<file path="src/rtl/hazard_pkg.sv">
// hazard_pkg: shared multiply-sequencer state type and latency constants
package hazard_pkg;
  typedef enum logic [1:0] {IDLE, BUSY, WB} mul_state_t;
  localparam int MUL_LAT_DEF = 4;
  localparam int CNT_W = 4;
endpackage

</file>
<file path="src/rtl/mul_sequencer.sv">
// mul_sequencer: tracks one in-flight multiply and raises its write-back pulse MUL_LAT cycles after start
module mul_sequencer
  import hazard_pkg::*;
#(
  parameter int DATA_WIDTH = 5,
  parameter int MUL_LAT = MUL_LAT_DEF
) (
  input  logic                  clk,
  input  logic                  rst,
  input  logic                  E_IsMul,
  input  logic [DATA_WIDTH-1:0] E_Rd,
  output mul_state_t            state,
  output logic                  Mul_Start,
  output logic                  Mul_Busy,
  output logic                  W_RegMul,
  output logic [DATA_WIDTH-1:0] W_Rd_Mul
);
  logic [CNT_W-1:0] cnt, cnt_nx;
  mul_state_t state_nx;
  always_ff @(posedge clk or posedge rst)
    if (rst) begin
      state    <= IDLE;
      cnt      <= '0;
      W_Rd_Mul <= '0;
    end else begin
      state <= state_nx;
      cnt   <= cnt_nx;
      if (Mul_Start) W_Rd_Mul <= E_Rd;
    end
  // cnt counts down to zero and holds there; only IDLE reloads it
  always_comb begin
    Mul_Start = (state == IDLE) && E_IsMul && !rst;
    Mul_Busy  = state != IDLE;
    W_RegMul  = state == WB;
    state_nx  = state == IDLE ? (Mul_Start ? BUSY : IDLE)
              : state == BUSY ? (cnt == '0 ? WB : BUSY) : IDLE;
    cnt_nx    = Mul_Start ? CNT_W'(MUL_LAT - 2)
              : (state == BUSY && cnt != '0) ? cnt - 4'd1 : cnt;
  end
endmodule

</file>
<file path="src/rtl/hazard_scheduler.sv">
// hazard_scheduler: decode-stage stall/flush generation for load-use, decode-branch and multiplier hazards
module hazard_scheduler
  import hazard_pkg::*;
#(
  parameter int DATA_WIDTH = 5,
  parameter int MUL_LAT = MUL_LAT_DEF
) (
  input  logic                  clk,
  input  logic                  rst,
  input  logic [DATA_WIDTH-1:0] D_Rs1,
  input  logic [DATA_WIDTH-1:0] D_Rs2,
  input  logic [DATA_WIDTH-1:0] D_Rd,
  input  logic                  D_UseRs2,
  input  logic                  D_Branch,
  input  logic                  D_RegWrite,
  input  logic                  D_IsMul,
  input  logic [DATA_WIDTH-1:0] E_Rd,
  input  logic                  E_RegWrite,
  input  logic                  E_MemRead,
  input  logic                  E_IsMul,
  input  logic [DATA_WIDTH-1:0] M_Rd,
  input  logic                  M_MemRead,
  output logic                  Stall_PC,
  output logic                  Stall_IFID,
  output logic                  Flush_IDEX,
  output logic                  Mul_Start,
  output logic                  Mul_Busy,
  output logic                  W_RegMul,
  output logic [DATA_WIDTH-1:0] W_Rd_Mul
);
  mul_state_t state;
  logic e_hit, m_hit, w_hit, stall;
  mul_sequencer #(.DATA_WIDTH(DATA_WIDTH), .MUL_LAT(MUL_LAT)) u_seq (
    .clk(clk), .rst(rst), .E_IsMul(E_IsMul), .E_Rd(E_Rd), .state(state),
    .Mul_Start(Mul_Start), .Mul_Busy(Mul_Busy), .W_RegMul(W_RegMul), .W_Rd_Mul(W_Rd_Mul)
  );
  // register 0 is hardwired, so a zero destination never matches
  always_comb begin
    e_hit = E_Rd != '0 && (E_Rd == D_Rs1 || (D_UseRs2 && E_Rd == D_Rs2));
    m_hit = M_Rd != '0 && (M_Rd == D_Rs1 || (D_UseRs2 && M_Rd == D_Rs2));
    w_hit = W_Rd_Mul != '0 && (W_Rd_Mul == D_Rs1 || (D_UseRs2 && W_Rd_Mul == D_Rs2));
    stall = (E_MemRead && e_hit)
         || (D_Branch && E_RegWrite && e_hit)
         || (D_Branch && M_MemRead && m_hit)
         || (D_IsMul && Mul_Busy)
         || (state == BUSY && w_hit)
         || (state == BUSY && D_RegWrite && D_Rd == W_Rd_Mul && D_Rd != '0);
    Stall_PC   = stall;
    Stall_IFID = stall;
    Flush_IDEX = stall;
  end
endmodule

</file>
<file path="config.mk">
export PLATFORM = ihp-sg13g2
export DESIGN_NAME = hazard_scheduler
export DESIGN_NICKNAME = d
export VERILOG_FILES = /design/src/rtl/hazard_pkg.sv /design/src/rtl/mul_sequencer.sv /design/src/rtl/hazard_scheduler.sv
export SDC_FILE = /design/constraint.sdc
export NUM_CORES = 1
export LEC_CHECK = 0
export ABC_AREA = 1
export BUFFER_PORTS_ARGS = -buffer_cell sg13g2_buf_2
export CAP_MARGIN = 20
export CORE_AREA = 35 35 98 101
export DETAILED_ROUTE_END_ITERATION = 10
export DIE_AREA = 0 0 133 136
export PLACE_DENSITY = 0.76
export SLEW_MARGIN = 20
export SYNTH_ARGS = -nofsm -noshare
export SYNTH_HDL_FRONTEND = slang
export SYNTH_SLANG_ARGS = --single-unit
export TNS_END_PERCENT = 10
</file>
<file path="constraint.sdc">
create_clock -name clk -period 0.9 [get_ports clk]
set_input_delay 0.045 -clock clk [delete_from_list [all_inputs] [get_ports clk]]
set_output_delay 0.045 -clock clk [all_outputs]
set_load 0.005 [all_outputs]
</file>
<file path="ihp-sg13g2_excerpts/config.mk">
# From ihp-sg13g2/config.mk (excerpt)
# A value set with ?= is a default, which the design's own settings replace.
export DONT_USE_CELLS += \
sg13g2_lgcp_1 \
sg13g2_sighold \
sg13g2_slgcp_1 \
sg13g2_dfrbp_2
export MIN_ROUTING_LAYER    ?= Metal2
export MAX_ROUTING_LAYER    ?= Metal5
</file>
<file path="ihp-sg13g2_excerpts/tech.lef">
# From ihp-sg13g2/lef/sg13g2_tech.lef (excerpt)
LAYER Metal2
  TYPE ROUTING ;
  DIRECTION VERTICAL ;
  PITCH 0.48 ;
  WIDTH 0.20 ;
END Metal2
LAYER Metal3
  TYPE ROUTING ;
  DIRECTION HORIZONTAL ;
  PITCH 0.42 ;
  WIDTH 0.20 ;
END Metal3
LAYER Metal4
  TYPE ROUTING ;
  DIRECTION VERTICAL ;
  PITCH 0.48 ;
  WIDTH 0.20 ;
END Metal4
LAYER Metal5
  TYPE ROUTING ;
  DIRECTION HORIZONTAL ;
  PITCH 0.42 ;
  WIDTH 0.20 ;
END Metal5
# From ihp-sg13g2/lef/sg13g2_stdcell.lef (excerpt)
SITE CoreSite
  CLASS CORE ;
  SIZE 0.48 BY 3.78 ;
END CoreSite
</file>
<file path="ihp-sg13g2_excerpts/setRC.tcl">
# From ihp-sg13g2/setRC.tcl (excerpt)
# Resistance in kohm and capacitance in pF, per um of wire. Final timing uses extracted values instead.
set_layer_rc -layer Metal2 -resistance 2.53519E-03 -capacitance 1.69121E-04
set_layer_rc -layer Metal3 -resistance 1.54329E-03 -capacitance 1.82832E-04
set_layer_rc -layer Metal4 -resistance 6.31424E-04 -capacitance 1.66454E-04
set_layer_rc -layer Metal5 -resistance 6.84051E-04 -capacitance 8.57431E-05
set_wire_rc -signal -resistance 2.07259E-03 -capacitance 1.73072E-04
set_wire_rc -clock -resistance 2.48603E-03 -capacitance 1.44812E-04
</file>
<file path="ihp-sg13g2_excerpts/cells.lib">
/* An excerpt, not the whole library; the values are those that the flow read. It holds, for a
   selection of cell families, the type with the most total area after synthesis of the first run.
   It also covers part of the worst setup path after synthesis of the first run. Some of that path's
   arcs have their delay table, in full. Of an arc's conditions, only those that set its delay on
   the path are kept. Other cells, attributes and tables are omitted. */
/* ihp-sg13g2/lib/sg13g2_stdcell_typ_1p20V_25C.lib */
library (sg13g2_stdcell_typ_1p20V_25C) {
  delay_model : table_lookup;
  capacitive_load_unit (1,pf);
  leakage_power_unit : "1pW";
  time_unit : "1ns";
  voltage_unit : "1V";
  nom_temperature : 25;
  nom_voltage : 1.2;
  operating_conditions (sg13g2_stdcell_typ_1p20V_25C) {
    process : 1;
    temperature : 25;
    voltage : 1.2;
  }
  lu_table_template (TIMING_DELAY_7x7ds1) {
    variable_1 : input_net_transition;
    variable_2 : total_output_net_capacitance;
  }
  cell (sg13g2_dfrbpq_1) {
    area : 48.9888;
    cell_leakage_power : 510.516;
    pin (Q) {
      direction : "output";
      function : "IQ";
    }
    pin (CLK) {
      direction : "input";
      capacitance : 0.00276968;
    }
    pin (D) {
      direction : "input";
      capacitance : 0.00141962;
    }
    pin (RESET_B) {
      direction : "input";
      capacitance : 0.00508666;
    }
    ff (IQ,IQN) {
      clear : "RESET_B'";
      clocked_on : "CLK";
      next_state : "D";
    }
  }
  cell (sg13g2_inv_1) {
    area : 5.4432;
    cell_leakage_power : 63.0032;
    pin (Y) {
      direction : "output";
      function : "!(A)";
    }
    pin (A) {
      direction : "input";
      capacitance : 0.00286745;
    }
  }
  cell (sg13g2_nand2_1) {
    area : 7.2576;
    cell_leakage_power : 81.2456;
    pin (Y) {
      direction : "output";
      function : "!(A*B)";
    }
    pin (A) {
      direction : "input";
      capacitance : 0.00288593;
    }
    pin (B) {
      direction : "input";
      capacitance : 0.00297812;
    }
  }
  cell (sg13g2_nor2_1) {
    area : 7.2576;
    cell_leakage_power : 82.9235;
    pin (Y) {
      direction : "output";
      function : "!(A+B)";
      timing () {
        related_pin : "B";
        timing_sense : negative_unate;
        timing_type : combinational;
        cell_rise (TIMING_DELAY_7x7ds1) {
          index_1 ("0.0186, 0.0966, 0.174, 0.3294, 0.6408, 1.263, 2.5074");
          index_2 ("0.001, 0.0234, 0.039, 0.0648, 0.108, 0.18, 0.3");
          values ( \
            "0.0354437, 0.167884, 0.257977, 0.406183, 0.654438, 1.06774, 1.75696", \
            "0.0583183, 0.203188, 0.293381, 0.442158, 0.690831, 1.10461, 1.79402", \
            "0.0706742, 0.236449, 0.327929, 0.476635, 0.725244, 1.14, 1.82824", \
            "0.0875366, 0.294866, 0.395804, 0.54924, 0.798443, 1.21217, 1.90141", \
            "0.110238, 0.382659, 0.507416, 0.682432, 0.944948, 1.36212, 2.05097", \
            "0.139966, 0.503209, 0.664244, 0.885028, 1.19355, 1.64636, 2.34522", \
            "0.178398, 0.659607, 0.878351, 1.16965, 1.5666, 2.11326, 2.89652" \
          );
        }
      }
    }
    pin (A) {
      direction : "input";
      capacitance : 0.00304068;
    }
    pin (B) {
      direction : "input";
      capacitance : 0.00291906;
    }
  }
  cell (sg13g2_xnor2_1) {
    area : 14.5152;
    cell_leakage_power : 194.767;
    pin (Y) {
      direction : "output";
      function : "!(A^B)";
      timing () {
        related_pin : "A";
        timing_sense : positive_unate;
        timing_type : combinational;
        when : "B";
        cell_rise (TIMING_DELAY_7x7ds1) {
          index_1 ("0.0186, 0.0966, 0.174, 0.3294, 0.6408, 1.263, 2.5074");
          index_2 ("0.001, 0.0234, 0.039, 0.0648, 0.108, 0.18, 0.3");
          values ( \
            "0.0729248, 0.140903, 0.184162, 0.255574, 0.375121, 0.574498, 0.906366", \
            "0.10391, 0.172873, 0.216345, 0.287862, 0.407449, 0.606753, 0.939012", \
            "0.125105, 0.195179, 0.238819, 0.31038, 0.43007, 0.62939, 0.961544", \
            "0.155739, 0.228027, 0.271689, 0.343391, 0.463161, 0.66248, 0.994477", \
            "0.198068, 0.277419, 0.320882, 0.392566, 0.512153, 0.711541, 1.04369", \
            "0.25358, 0.345386, 0.390384, 0.462101, 0.581458, 0.78095, 1.11214", \
            "0.325783, 0.438232, 0.486742, 0.560578, 0.68154, 0.882217, 1.21422" \
          );
        }
      }
    }
    pin (A) {
      direction : "input";
      capacitance : 0.00562179;
    }
    pin (B) {
      direction : "input";
      capacitance : 0.00508831;
    }
  }
}
</file>
### Use of the excerpt's cells after synthesis of the first run

Cells by type:

| cell | number | area (um^2) |
|---|---|---|
| dfrbpq_1 | 11 | 538.9 |
| nand2_1 | 40 | 290.3 |
| xnor2_1 | 19 | 275.8 |
| nor2_1 | 21 | 152.4 |
| inv_1 | 17 | 92.5 |
| other types (15) | 50 | 544.3 |
| total | 158 | 1894.2 |

### Cell delays on the worst setup path before layout of the first run

OpenSTA, ideal clock, no wires.

| start of the path | value |
|---|---|
| path type | reg-to-output |
| clock arrival at the launching flip-flop | 0.0000 ns |

Arcs:

| cell | arc | edge in and out | input slew (ns) | output load (pF) | arc delay (ns) |
|---|---|---|---|---|---|
| dfrbpq_1 | CLK -> Q | rise -> rise | 0.0000 | 0.0281 | 0.2254 |
| xnor2_1 | A -> Y | rise -> rise | 0.1218 | 0.0031 | 0.1173 |
| nand2_1 | B -> Y | rise -> fall | 0.0655 | 0.0028 | 0.0582 |
| nor2_1 | B -> Y | fall -> rise | 0.0373 | 0.0029 | 0.0526 |
| nand2_1 | A -> Y | rise -> fall | 0.0466 | 0.0030 | 0.0473 |
| a21oi_1 | A2 -> Y | fall -> rise | 0.0350 | 0.0030 | 0.0727 |
| nor2_1 | B -> Y | rise -> fall | 0.0565 | 0.0028 | 0.0375 |
| nand2_1 | A -> Y | fall -> rise | 0.0275 | 0.0096 | 0.0506 |
| buf_1 | A -> X | rise -> rise | 0.0527 | 0.0050 | 0.0760 |

| at the end point | value |
|---|---|
| arrival time | 0.7376 ns |
| required time | 0.8550 ns |
| slack | 0.1174 ns |

==> results of run 1 <==
## state kept, by name, indices dropped and copies added, names as in the netlist
name            count
u_seq.W_Rd_Mul      5
u_seq.cnt           4
u_seq.state         2
## metrics by stage
step | instances | hold WS, ns | utilization, % | setup TNS [ns] | setup WS, ns
after floorplan | 158 | 0.1678 | - | 0 | 0.1174
after global placement | 205 | 0.2558 | 60.78 | 0 | 0.002827
after detailed placement | 205 | 0.2621 | 60.78 | -0.1568 | -0.05429
after CTS | 215 | 0.08557 | 63.74 | -0.3695 | -0.1252
after global routing | 215 | 0.07808 | 64.03 | -0.6370 | -0.2135
final | 215 | 0.08971 | 64.03 | -0.3226 | -0.1093
## cell usage after synthesis (3+ instances only)
cell / count
nand3_1: 7
dfrbpq_1: 11
a21oi_1: 5
xor2_1: 10
nor2_1: 21
nand2b_1: 4
nor3_1: 3
nand2_1: 40
inv_1: 17
o21ai_1: 9
xnor2_1: 19
## cells by family after synthesis
family,after synthesis,synth area share [%]
AO/OA/AOI/OAI,14,6.705
XOR/XNOR,29,22.22
buffers and inverters,23,8.525
flip-flops,11,28.45
multiplexers,1,0.9579
AND/OR/NAND/NOR,80,33.14
## final cells by class
type	count	area share, %
repair buffers	56	20.12
multi-input cells	124	50.37
clock buffers	3	1.118
clock inverters	1	0.2235
flip-flops and latches	11	22.65
inverters	20	5.514
## layer usage
| layer | up-vias | share of wire (%) | global-route usage (%) |
|---|---|---|---|
| Metal2 | 481 | 53 | 9.255 |
| Metal3 | 20 | 44 | 6.234 |
| Metal5 | - | 0 | 0 |
| Metal4 | 0 | 3.1 | 0.3550 |
| Metal1 | 610 | - | - |
## final timing paths
| path | endpoint | cells past startpoint |
|---|---|---|
| min in group clk | u_seq.W_Rd_Mul[1]$_DFFE_PP0P_ | 3 |
| worst min-delay path | u_seq.cnt[3]$_DFFE_PP0P_ | 2 |
| worst min register to register | u_seq.state[1]$_DFF_PP0_ | 1 |
| max in group asynchronous | u_seq.W_Rd_Mul[2]$_DFFE_PP0P_ | 3 |
| worst max-delay path | Stall_PC | 9 |
| worst max register to register | u_seq.cnt[2]$_DFFE_PP0P_ | 7 |
## where the power goes
group	internal (mW)	total [mW]	switching [mW]
combinational	0.499	1.01	0.512
sequential	0.936	1.11	0.172
clock	0.0698	0.167	0.0967
## worst max-delay path: stages (launching register included)
cell,delay [ns]
dfrbpq_2,0.22
inv_1,0.05
nand2_1,0.04
nand3_1,0.11
nor2_2,0.08
nand3_1,0.07
nand2_1,0.06
nor2_2,0.04
nand2_2,0.05
buf_2,0.08
## repair_timing
action,in CTS,in global routing
pin swaps,6,2
hold endpoints to repair,0,0
setup buffers,6,0
endpoints found under the setup margin,3,6
gates resized for setup,12,4
==> flow_summary.yaml, run 1 <==
synthesis:
  synth-main-ff-cell: "dfrbpq_1"
  synth_cell_types: 20
  ys_ff_latch: 11
  synth-warning-count: 1
  syn_area_per_cell_sq_um: 11.99
  synthesis.area_sq_um: 1894
  yosysSeqAreaShare_pct: 28.45
  syn-num-nets: 193
  synth_top_cell_by_area: "dfrbpq_1"
  synth_top_area_share_pct: 28.45
  synth_cells: 158
  synthTopCellsByArea: "dfrbpq_1 28%, nand2_1 15%, xnor2_1 15%"
global_routing:
  grt_pass1_vias: 1153
  grt_use_total_pct: 3.863
  antenna_found_initial: 0
  grt_max_degree: 9
  globalRouteOverflowTotal: 0
  grt_pass1_wl_mm: 7.646
finish:
  final_cell_mix: "49 x buf_2, 37 x nand2_1, 19 x xnor2_1, 17 x inv_1, 17 x nor2_1"
  antenna-diode-count: 0
  drive_above_1_share_pct: 32.56
  ff_latch_area_sq_um: 551.6
  fin_area_sq_um: 2435
  layout_commonest_cell: "buf_2"
  syn2layout_area_growth_pct: 28.54
  multiInputGateArea_sq_um: 1227
  fin_nets: 251
  num-fill-cells: 224
job:
  cap_viol_max_count: 0
drt:
  viasPerCell: 5.167
  wirelength_mm: 5.312
  num_vias: 1111
  ant_nets: 0
  wl_per_cell_microns: 24.71
  first_iter_violations: 45
  wl_metal2_mm: 2.806
  drt_pre_antenna_iters: 4
  wl_metal4_microns: 166
  route.detailed.drc: 0
  routed-wl-metal3_mm: 2.340
timing:
  hold_viol_final: 0
  drv_fanout: 0
  slew_headroom_pct: 91.68
  grt_setup_unrepaired: "true"
  skew_ns: 0.007129
  fmax_mhz: 990.8
  setup_slack_ns: -0.1093
  fin_crit_sh_pct: 112.1
  maxSlewViolCount: 0
  setup_viol: 3
  min_period_ns: 1.009
  tightestPinTransition_ns: 0.2087
critical_path:
  reg2reg_from: "u_seq.state[0]$_DFF_PP0_"
  critPathMaxFanout: 4
  critical_path.startpoint: "u_seq.W_Rd_Mul[0]$_DFFE_PP0P_"
  path_class: "flip-flop to output port"
  crit_path_start_kind: "flip-flop"
  cp.arrival_ns: 0.96
  rrSetupSlack_ns: 0.09
  crit_required_ns: 0.85
  cp-end-kind: "output port"
floorplanning:
  coreArea_sq_um: 3803
  die_w_microns: 133
  chipHeight_microns: 136
  taps: 0
  rows: 16
  die-area_sq_um: 18090
  initial_core_util_pct: 49.81
  ioPinCount: 46
clocking:
  cts.clk_slew.worst_paths_ns: 0.07
  root_buffer: "buf_2"
  cts_tree: "done"
  h-tree-depth: 1
  clockBufferDepth: 2
  holdBufCountCts: 0
  clkLatencyLatePin_ns: 0.16
  clock_sinks: 11
  numCtsBuffers: 3
placed_design:
  place_area_sq_um: 2312
  dp_hpwl_mm: 4.707
  portBuffers: 45
  gp_congestion: 0.5407
outcome:
  failed_checks: "setup timing"
  status: "finished, violations left"
power_and_ir_drop:
  p_leak_nw: 97.28
  irDropWorstVdd_v: 0.006143
  power_density_nw_per_um2: 938.8
  power_mw: 2.286
min_path:
  min_path_type: "input pin to asynchronous set/reset pin"
No activity file was read; power rests on OpenSTA's default activity.
==> inputs of run 2 (changes only) <==
Settings changed: BUFFER_PORTS_ARGS -buffer_cell sg13g2_buf_2 to not set, CORE_AREA 35 35 98 101 to not set, CORE_MARGIN set to 35, CORE_UTILIZATION set to 50, DIE_AREA 0 0 133 136 to not set, DONT_BUFFER_PORTS set to 1, PLACE_DENSITY 0.76 to 0.64, SYNTH_HIERARCHICAL set to 1.
==> run 2 against run 1 <==
- the run still ends with setup timing unresolved
- final area fell by 6.8%
- utilization down 4.8 points
- first-iteration DRC count decreased by 29%
- total power decreased by 2.6%
- global-route usage fell by 0.093 points
- sequential share of layout area is 1.5 points higher
- flip-flop and latch count unchanged
- largest cell class unchanged
- largest power group unchanged
==> flow_summary.yaml, run 2 <==
placed_design:
  dp_hpwl_mm: 4.287
  dpl.cell_count: 179
  portBuffers: 0
  gp_congestion: 0.5201
floorplanning:
  taps: 0
  coreArea_sq_um: 3832
  initial_core_util_pct: 52.70
  die-area_sq_um: 17840
  chipHeight_microns: 133.6
  rows: 16
  ioPinCount: 46
  die_w_microns: 133.6
clocking:
  h-tree-depth: 1
  root_buffer: "buf_2"
  clock_sinks: 11
  cts.clk_slew.worst_paths_ns: 0.06
  clkLatencyLatePin_ns: 0.16
  clockBufferDepth: 2
  cts_tree: "done"
  numCtsBuffers: 3
timing:
  maxSlewViolCount: 0
  setup_slack_ns: -0.07431
  tightestPinTransition_ns: 0.1675
  hold_viol_final: 0
  fin_crit_sh_pct: 108.3
  fin_setup_tns_ns: -0.2229
  fmax_mhz: 1026
  slew_headroom_pct: 93.32
  min_period_ns: 0.9743
  drv_fanout: 0
  skew_ns: 0.0001737
  grt_setup_unrepaired: "true"
  setup_viol: 3
synthesis:
  synthTopCellsByCount: "40 x nand2_1, 22 x nor2_1, 20 x xnor2_1"
  synthTopCellsByArea: "dfrbpq_1 27%, nand2_1 14%, xnor2_1 14%"
  synthesis.area_sq_um: 2019
  ys_ff_latch: 11
  synth-warning-count: 4
  syn-num-nets: 205
  synth_top_area_share_pct: 26.68
  synth_top_cell_by_area: "dfrbpq_1"
  syn_area_per_cell_sq_um: 11.88
  synth_most_common_cell: "nand2_1"
  synth_cells: 170
  yosysSeqAreaShare_pct: 26.68
  synth_cell_types: 22
  synth-main-ff-cell: "dfrbpq_1"
critical_path:
  r2r_cells: 5
  cp.arrival_ns: 0.93
  critPathMaxFanout: 5
  critPathSlowestCell: "dfrbpq_2"
  reg2reg_from: "u_seq/state[0]$_DFF_PP0_"
  path_class: "flip-flop to output port"
  slowest_delay_ns: 0.25
  crit_path_start_kind: "flip-flop"
  crit_top_cell: "nand2_1"
  rrSetupSlack_ns: 0.05
  worst-path-buf-inv: 1
  crit_required_ns: 0.85
  cp-end-kind: "output port"
  path_cells: "buf_8, xnor2_1, nand2_1, nor2_1, nand3_1, nand2_1, nor2_2, nand2_2"
  cp_top_family: "simple AND/OR/NAND/NOR gates"
  reg2reg_to: "u_seq/W_Rd_Mul[3]$_DFFE_PP0P_"
job:
  cap_viol_max_count: 0
power_and_ir_drop:
  p_leak_nw: 105.2
  power_density_nw_per_um2: 980.5
  irDropWorstVdd_v: 0.007403
min_path:
  hold_depth: 3
  min_path_type: "input pin to flip-flop"
  whs_endpoint: "u_seq/W_Rd_Mul[4]$_DFFE_PP0P_"
  min_from: "E_IsMul"
drt:
  ant_nets: 0
  num_vias: 1022
  drt_pre_antenna_iters: 4
  wl_per_cell_microns: 25.74
  wl_metal4_microns: 18
  routed-wl-metal3_mm: 2.568
  wl_metal2_mm: 2.406
  wirelength_mm: 4.993
  viasPerCell: 5.268
  first_iter_violations: 32
  route.detailed.drc: 0
finish:
  syn2layout_area_growth_pct: 12.40
  regMostFlops: "u_seq/W_Rd_Mul"
  largest_reg_flops: 5
  drive_above_1_share_pct: 15.98
  layout_commonest_cell: "nand2_1"
  antenna-diode-count: 0
  fin_nets: 230
  final_cell_mix: "38 x nand2_1, 20 x xnor2_1, 20 x nor2_1, 18 x inv_1, 14 x buf_1"
  largest_registers: "u_seq/W_Rd_Mul x5, u_seq/cnt x4, u_seq/state x2"
  fin_cells: 194
global_routing:
  grt_pass1_vias: 1082
  grt_max_degree: 9
  antenna_found_initial: 0
  globalRouteOverflowTotal: 0
  grt_pass1_wl_mm: 7.416
  grt_use_total_pct: 3.770
outcome:
  status: "finished, violations left"
  failed_checks: "setup timing"
-- run 2: cell types whose count changed after synthesis, sizes merged, moves of 2 or more --
cell,change
nand2,+2
a21oi,+2
nor2,+2
nor2b,+4
inv,+2
nand3,+3
nand4,-2
xor2,-2
-- run 2: worst max-delay path by stage --
stage	from	endpoint	slack (ns)	cells after the start
3_5_place_dp	u_seq/W_Rd_Mul[3]$_DFFE_PP0P_	Stall_PC	0.02	7
2_1_floorplan	u_seq/W_Rd_Mul[2]$_DFFE_PP0P_	Stall_IFID	0.12	8
5_1_grt	u_seq/W_Rd_Mul[2]$_DFFE_PP0P_	Stall_PC	-0.16	8
4_1_cts	u_seq/W_Rd_Mul[3]$_DFFE_PP0P_	Stall_PC	-0.07	7
3_3_place_gp	u_seq/W_Rd_Mul[3]$_DFFE_PP0P_	Stall_PC	0.04	7
6_report	u_seq/W_Rd_Mul[3]$_DFFE_PP0P_	Stall_PC	-0.07	8
-- run 2: per-layer routing --
metal	global-route usage, %	part of all wire, %
Metal2	7.944	48
Metal3	7.178	51
Metal4	0	0.36
Metal5	0	0
-- run 2: cell families (layout without fill, tap and decap cells) --
| kind of cell | after synthesis | after routing | share of synthesized area, % |
|---|---|---|---|
| XOR/XNOR | 28 | 28 | 20.13 |
| buffers and inverters | 26 | 50 | 10.24 |
| flip-flops | 11 | 11 | 26.68 |
| AO/OA/AOI/OAI | 15 | 15 | 7.008 |
| AND/OR/NAND/NOR | 90 | 90 | 35.94 |
-- run 2: where the power goes --
part	internal, mW	switching (mW)
Clock	0.0698	0.0963
Combinational	0.489	0.464
Sequential	0.938	0.168
-- run 2: metrics by stage --
stage          hold slack (ns)  power [mW]  util, %  area [sq um]  setup slack, ns
3_3_place_gp            0.1618       1.868    53.46          2048          0.03561
2_1_floorplan           0.1547       1.686        -          2019           0.1215
4_1_cts                 0.1126       2.105    57.01          2185         -0.07023
6_report                0.1238       2.225    59.23          2270         -0.07431
5_1_grt                 0.1279       2.391    59.23          2270          -0.1559
3_5_place_dp            0.1611       1.890    53.46          2048          0.02406
-- run 2: area by class of cell --
class / count / area [sq um]
Sequential cell: 11 / 547.9
Clock buffer: 3 / 27.22
Multi-Input combinational cell: 133 / 1294
Fill cell: 231 / 1562
Timing Repair Buffer: 24 / 263.1
Clock inverter: 1 / 5.443
Inverter: 22 / 132.5
-- run 2: worst register-to-register path, stage delays in order, from the launching register on --
cell	delay, ns
dfrbpq_1	0.22
nor2_2	0.07
nand3_1	0.13
buf_2	0.13
buf_4	0.10
o21ai_1	0.08
-- run 2: timing repair --
| item | 4_1_cts | 5_1_grt |
|---|---|---|
| hold buffers | 5 | 0 |
| setup buffers | 1 | 5 |
| hold endpoints to repair | 5 | 0 |
| endpoints found under the setup margin | 4 | 4 |
| gates resized for setup | 6 | 5 |
| pin swaps | 3 | 4 |
==> inputs of run 3 (changes only) <==
Settings changed: ABC_AREA 1 to not set, CORE_AREA set to 35 35 98 101, CORE_MARGIN 35 to not set, CORE_UTILIZATION 50 to not set, DIE_AREA set to 0 0 133 136, PLACE_DENSITY 0.64 to 0.57.
Clock period 0.9 ns to 1.06 ns, I/O delays scaled along.
==> run 3 against run 2 <==
- the flow now finishes without violations
- utilization down 9.9 points
- total power is 22% lower
- sequential power decreased by 16%
- count of clock-buffer cells in the layout unchanged
- first-iteration DRC count increased by 22%
- synthesized cell count shrank 33%
- combinational power shrank 30%
- global-route usage shrank 0.40 points
- flip-flop and latch count did not move
- critical path type unchanged
- largest cell class unchanged
==> flow_summary.yaml, run 3 <==
global_routing:
  grt_use_total_pct: 3.365
  grt_pass1_wl_mm: 6.552
  grt_pass1_vias: 885
  globalRouteOverflowTotal: 0
  antenna_found_initial: 0
  grt_max_degree: 8
power_and_ir_drop:
  p_seq_share_pct: 53.4
  p_comb_share_pct: 38.4
  irDropWorstVdd_v: 0.004594
  clkPwrFrac_pct: 8.2
  switching_share_pct: 30.64
  power_density_nw_per_um2: 931.3
  p_leak_nw: 125.4
  netSwitchingPower_mw: 0.5348
  internal_power_mw: 1.211
synthesis:
  ys_ff_latch: 11
  synth_most_common_cell: "xor2_1"
  synth_top_area_share_pct: 31.30
  synth_cell_types: 23
  synthTopCellsByCount: "22 x xor2_1, 11 x dfrbpq_1, 9 x nor3_1, 9 x xnor2_1, 8 x inv_1"
  synthesis.area_sq_um: 1722
  synth_top_cell_by_area: "dfrbpq_1"
  syn-num-nets: 149
  syn_area_per_cell_sq_um: 15.10
  synth_cells: 114
  synth-warning-count: 4
  synth-main-ff-cell: "dfrbpq_1"
  yosysSeqAreaShare_pct: 31.30
  synthTopCellsByArea: "dfrbpq_1 31%, xor2_1 19%, xnor2_1 7.6%"
clocking:
  cts_tree: "done"
  clock_sinks: 11
  clockBufferDepth: 2
  cts.clk_slew.worst_paths_ns: 0.06
  numCtsBuffers: 3
  root_buffer: "buf_2"
  h-tree-depth: 1
  holdBufCountCts: 0
  clkLatencyLatePin_ns: 0.16
critical_path:
  critPathMaxFanout: 5
  crit_path_start_kind: "flip-flop"
  cp-end-kind: "output port"
  worst-path-buf-inv: 0
  crit_required_ns: 1.01
  slowest_delay_ns: 0.22
  r2r_cells: 4
  path_class: "flip-flop to output port"
  cp.depth: 5
  path_cells: "xor2_1, nor3_1, nand4_1, o21ai_1, or4_1"
  cp.arrival_ns: 0.98
  critPathSlowestCell: "dfrbpq_2"
  cp_top_family: "simple AND/OR/NAND/NOR gates"
placed_design:
  preCtsSetupSlack_ns: 0.1214
  dp_hpwl_mm: 3.971
  portBuffers: 0
  place_area_sq_um: 1767
  gp_congestion: 0.5193
drt:
  ant_nets: 0
  first_iter_violations: 39
  wl_per_cell_microns: 36.04
  viasPerCell: 6.511
  route.detailed.drc: 0
  wirelength_mm: 4.721
  wl_metal2_mm: 2.266
  num_vias: 853
  routed-wl-metal3_mm: 2.430
  drt_pre_antenna_iters: 4
  wl_metal4_microns: 23
finish:
  layout_commonest_cell: "xor2_1"
  multiInputGateArea_sq_um: 1125
  regMostFlops: "u_seq/W_Rd_Mul"
  final_cell_mix: "22 x xor2_1, 14 x buf_1, 9 x nor3_1, 9 x xnor2_1, 9 x inv_1"
  largest_registers: "u_seq/W_Rd_Mul x5, u_seq/cnt x4, u_seq/state x2"
  num-fill-cells: 235
  drive_above_1_share_pct: 11.45
  syn2layout_area_growth_pct: 8.852
  fin_area_sq_um: 1874
  largest_reg_flops: 5
  antenna-diode-count: 0
  ff_latch_area_sq_um: 547.9
  fin_nets: 167
timing:
  min_period_ns: 1.033
  tightestPinTransition_ns: 0.1712
  fmax_mhz: 968.1
  maxSlewViolCount: 0
  skew_ns: 0.003500
  setup_viol: 0
  slew_headroom_pct: 93.17
  grt_setup_unrepaired: "true"
  fin_crit_sh_pct: 97.45
  hold_viol_final: 0
  drv_fanout: 0
  setup_slack_ns: 0.02701
floorplanning:
  ioPinCount: 46
  initial_core_util_pct: 45.28
  taps: 0
  die_w_microns: 133
  chipHeight_microns: 136
  die-area_sq_um: 18090
  rows: 16
  coreArea_sq_um: 3803
job:
  cap_viol_max_count: 0
min_path:
  hold_depth: 1
  min_path_type: "input pin to flip-flop"
outcome:
  status: "finished, final reports clean"
[run 3: final timing paths]
check	startpoint	end	slack (ns)
worst max-delay path	u_seq/W_Rd_Mul[3]$_DFFE_PP0P_	Flush_IDEX	0.03
worst min-delay path	E_Rd[1]	u_seq/W_Rd_Mul[1]$_DFFE_PP0P_	0.02
worst max register to register	u_seq/state[1]$_DFF_PP0_	u_seq/cnt[1]$_DFFE_PP0P_	0.21
worst min register to register	u_seq/cnt[3]$_DFFE_PP0P_	u_seq/state[1]$_DFF_PP0_	0.33
max in group asynchronous	rst	u_seq/cnt[0]$_DFFE_PP0P_	0.60
min in group asynchronous	rst	u_seq/W_Rd_Mul[2]$_DFFE_PP0P_	0.23
[run 3: cell families after synthesis]
group                     share of synthesized area, %
AOI/OAI and AO/OA                                8.114
xor gates and xnor gates                         26.13
buffers and inverters                            4.215
DFF                                              31.30
muxes                                            5.269
and+or+nand+nor                                  24.97
[run 3: routing by layer]
metal	global-route usage, %	vias to the layer above	share of wire, %
Metal4	0	0	0.49
Metal3	6.430	5	51
Metal5	0	-	0
Metal1	-	443	-
Metal2	7.074	405	48
[run 3: metrics by stage]
stage	power (mW)	instances	TNS [ns]	hold slack, ns	utilization [%]
floorplan	1.342	114	0	0.1842	-
global placement	1.501	121	0	0.1901	46.47
detailed placement	1.512	121	0	0.1896	46.47
CTS	1.699	129	-0.03033	0.01522	48.33
global route	1.851	131	-0.1915	0.001489	49.28
finish	1.745	131	0	0.01751	49.28
[run 3: cell type report]
type | instances | share of cell area [%]
Multi-Input combinational cell | 92 | 60.02
Sequential cell | 11 | 29.24
Timing Repair Buffer | 16 | 6.680
Inverter | 8 | 2.323
Clock buffer | 3 | 1.452
Clock inverter | 1 | 0.2904
[run 3: power by group through the flow]
stage	sequential (mW)	combinational, mW	clock (mW)
after global placement	0.930	0.572	0
after CTS	0.930	0.623	0.147
after floorplan	0.900	0.442	0
after detailed placement	0.941	0.571	0
final	0.933	0.670	0.143
after global routing	0.947	0.742	0.162
[run 3: what timing repair did]
item,4_1_cts,5_1_grt
hold endpoints to repair,0,0
setup buffers,4,2
endpoints found under the setup margin,3,3
pin swaps,3,2
resized for setup,5,2
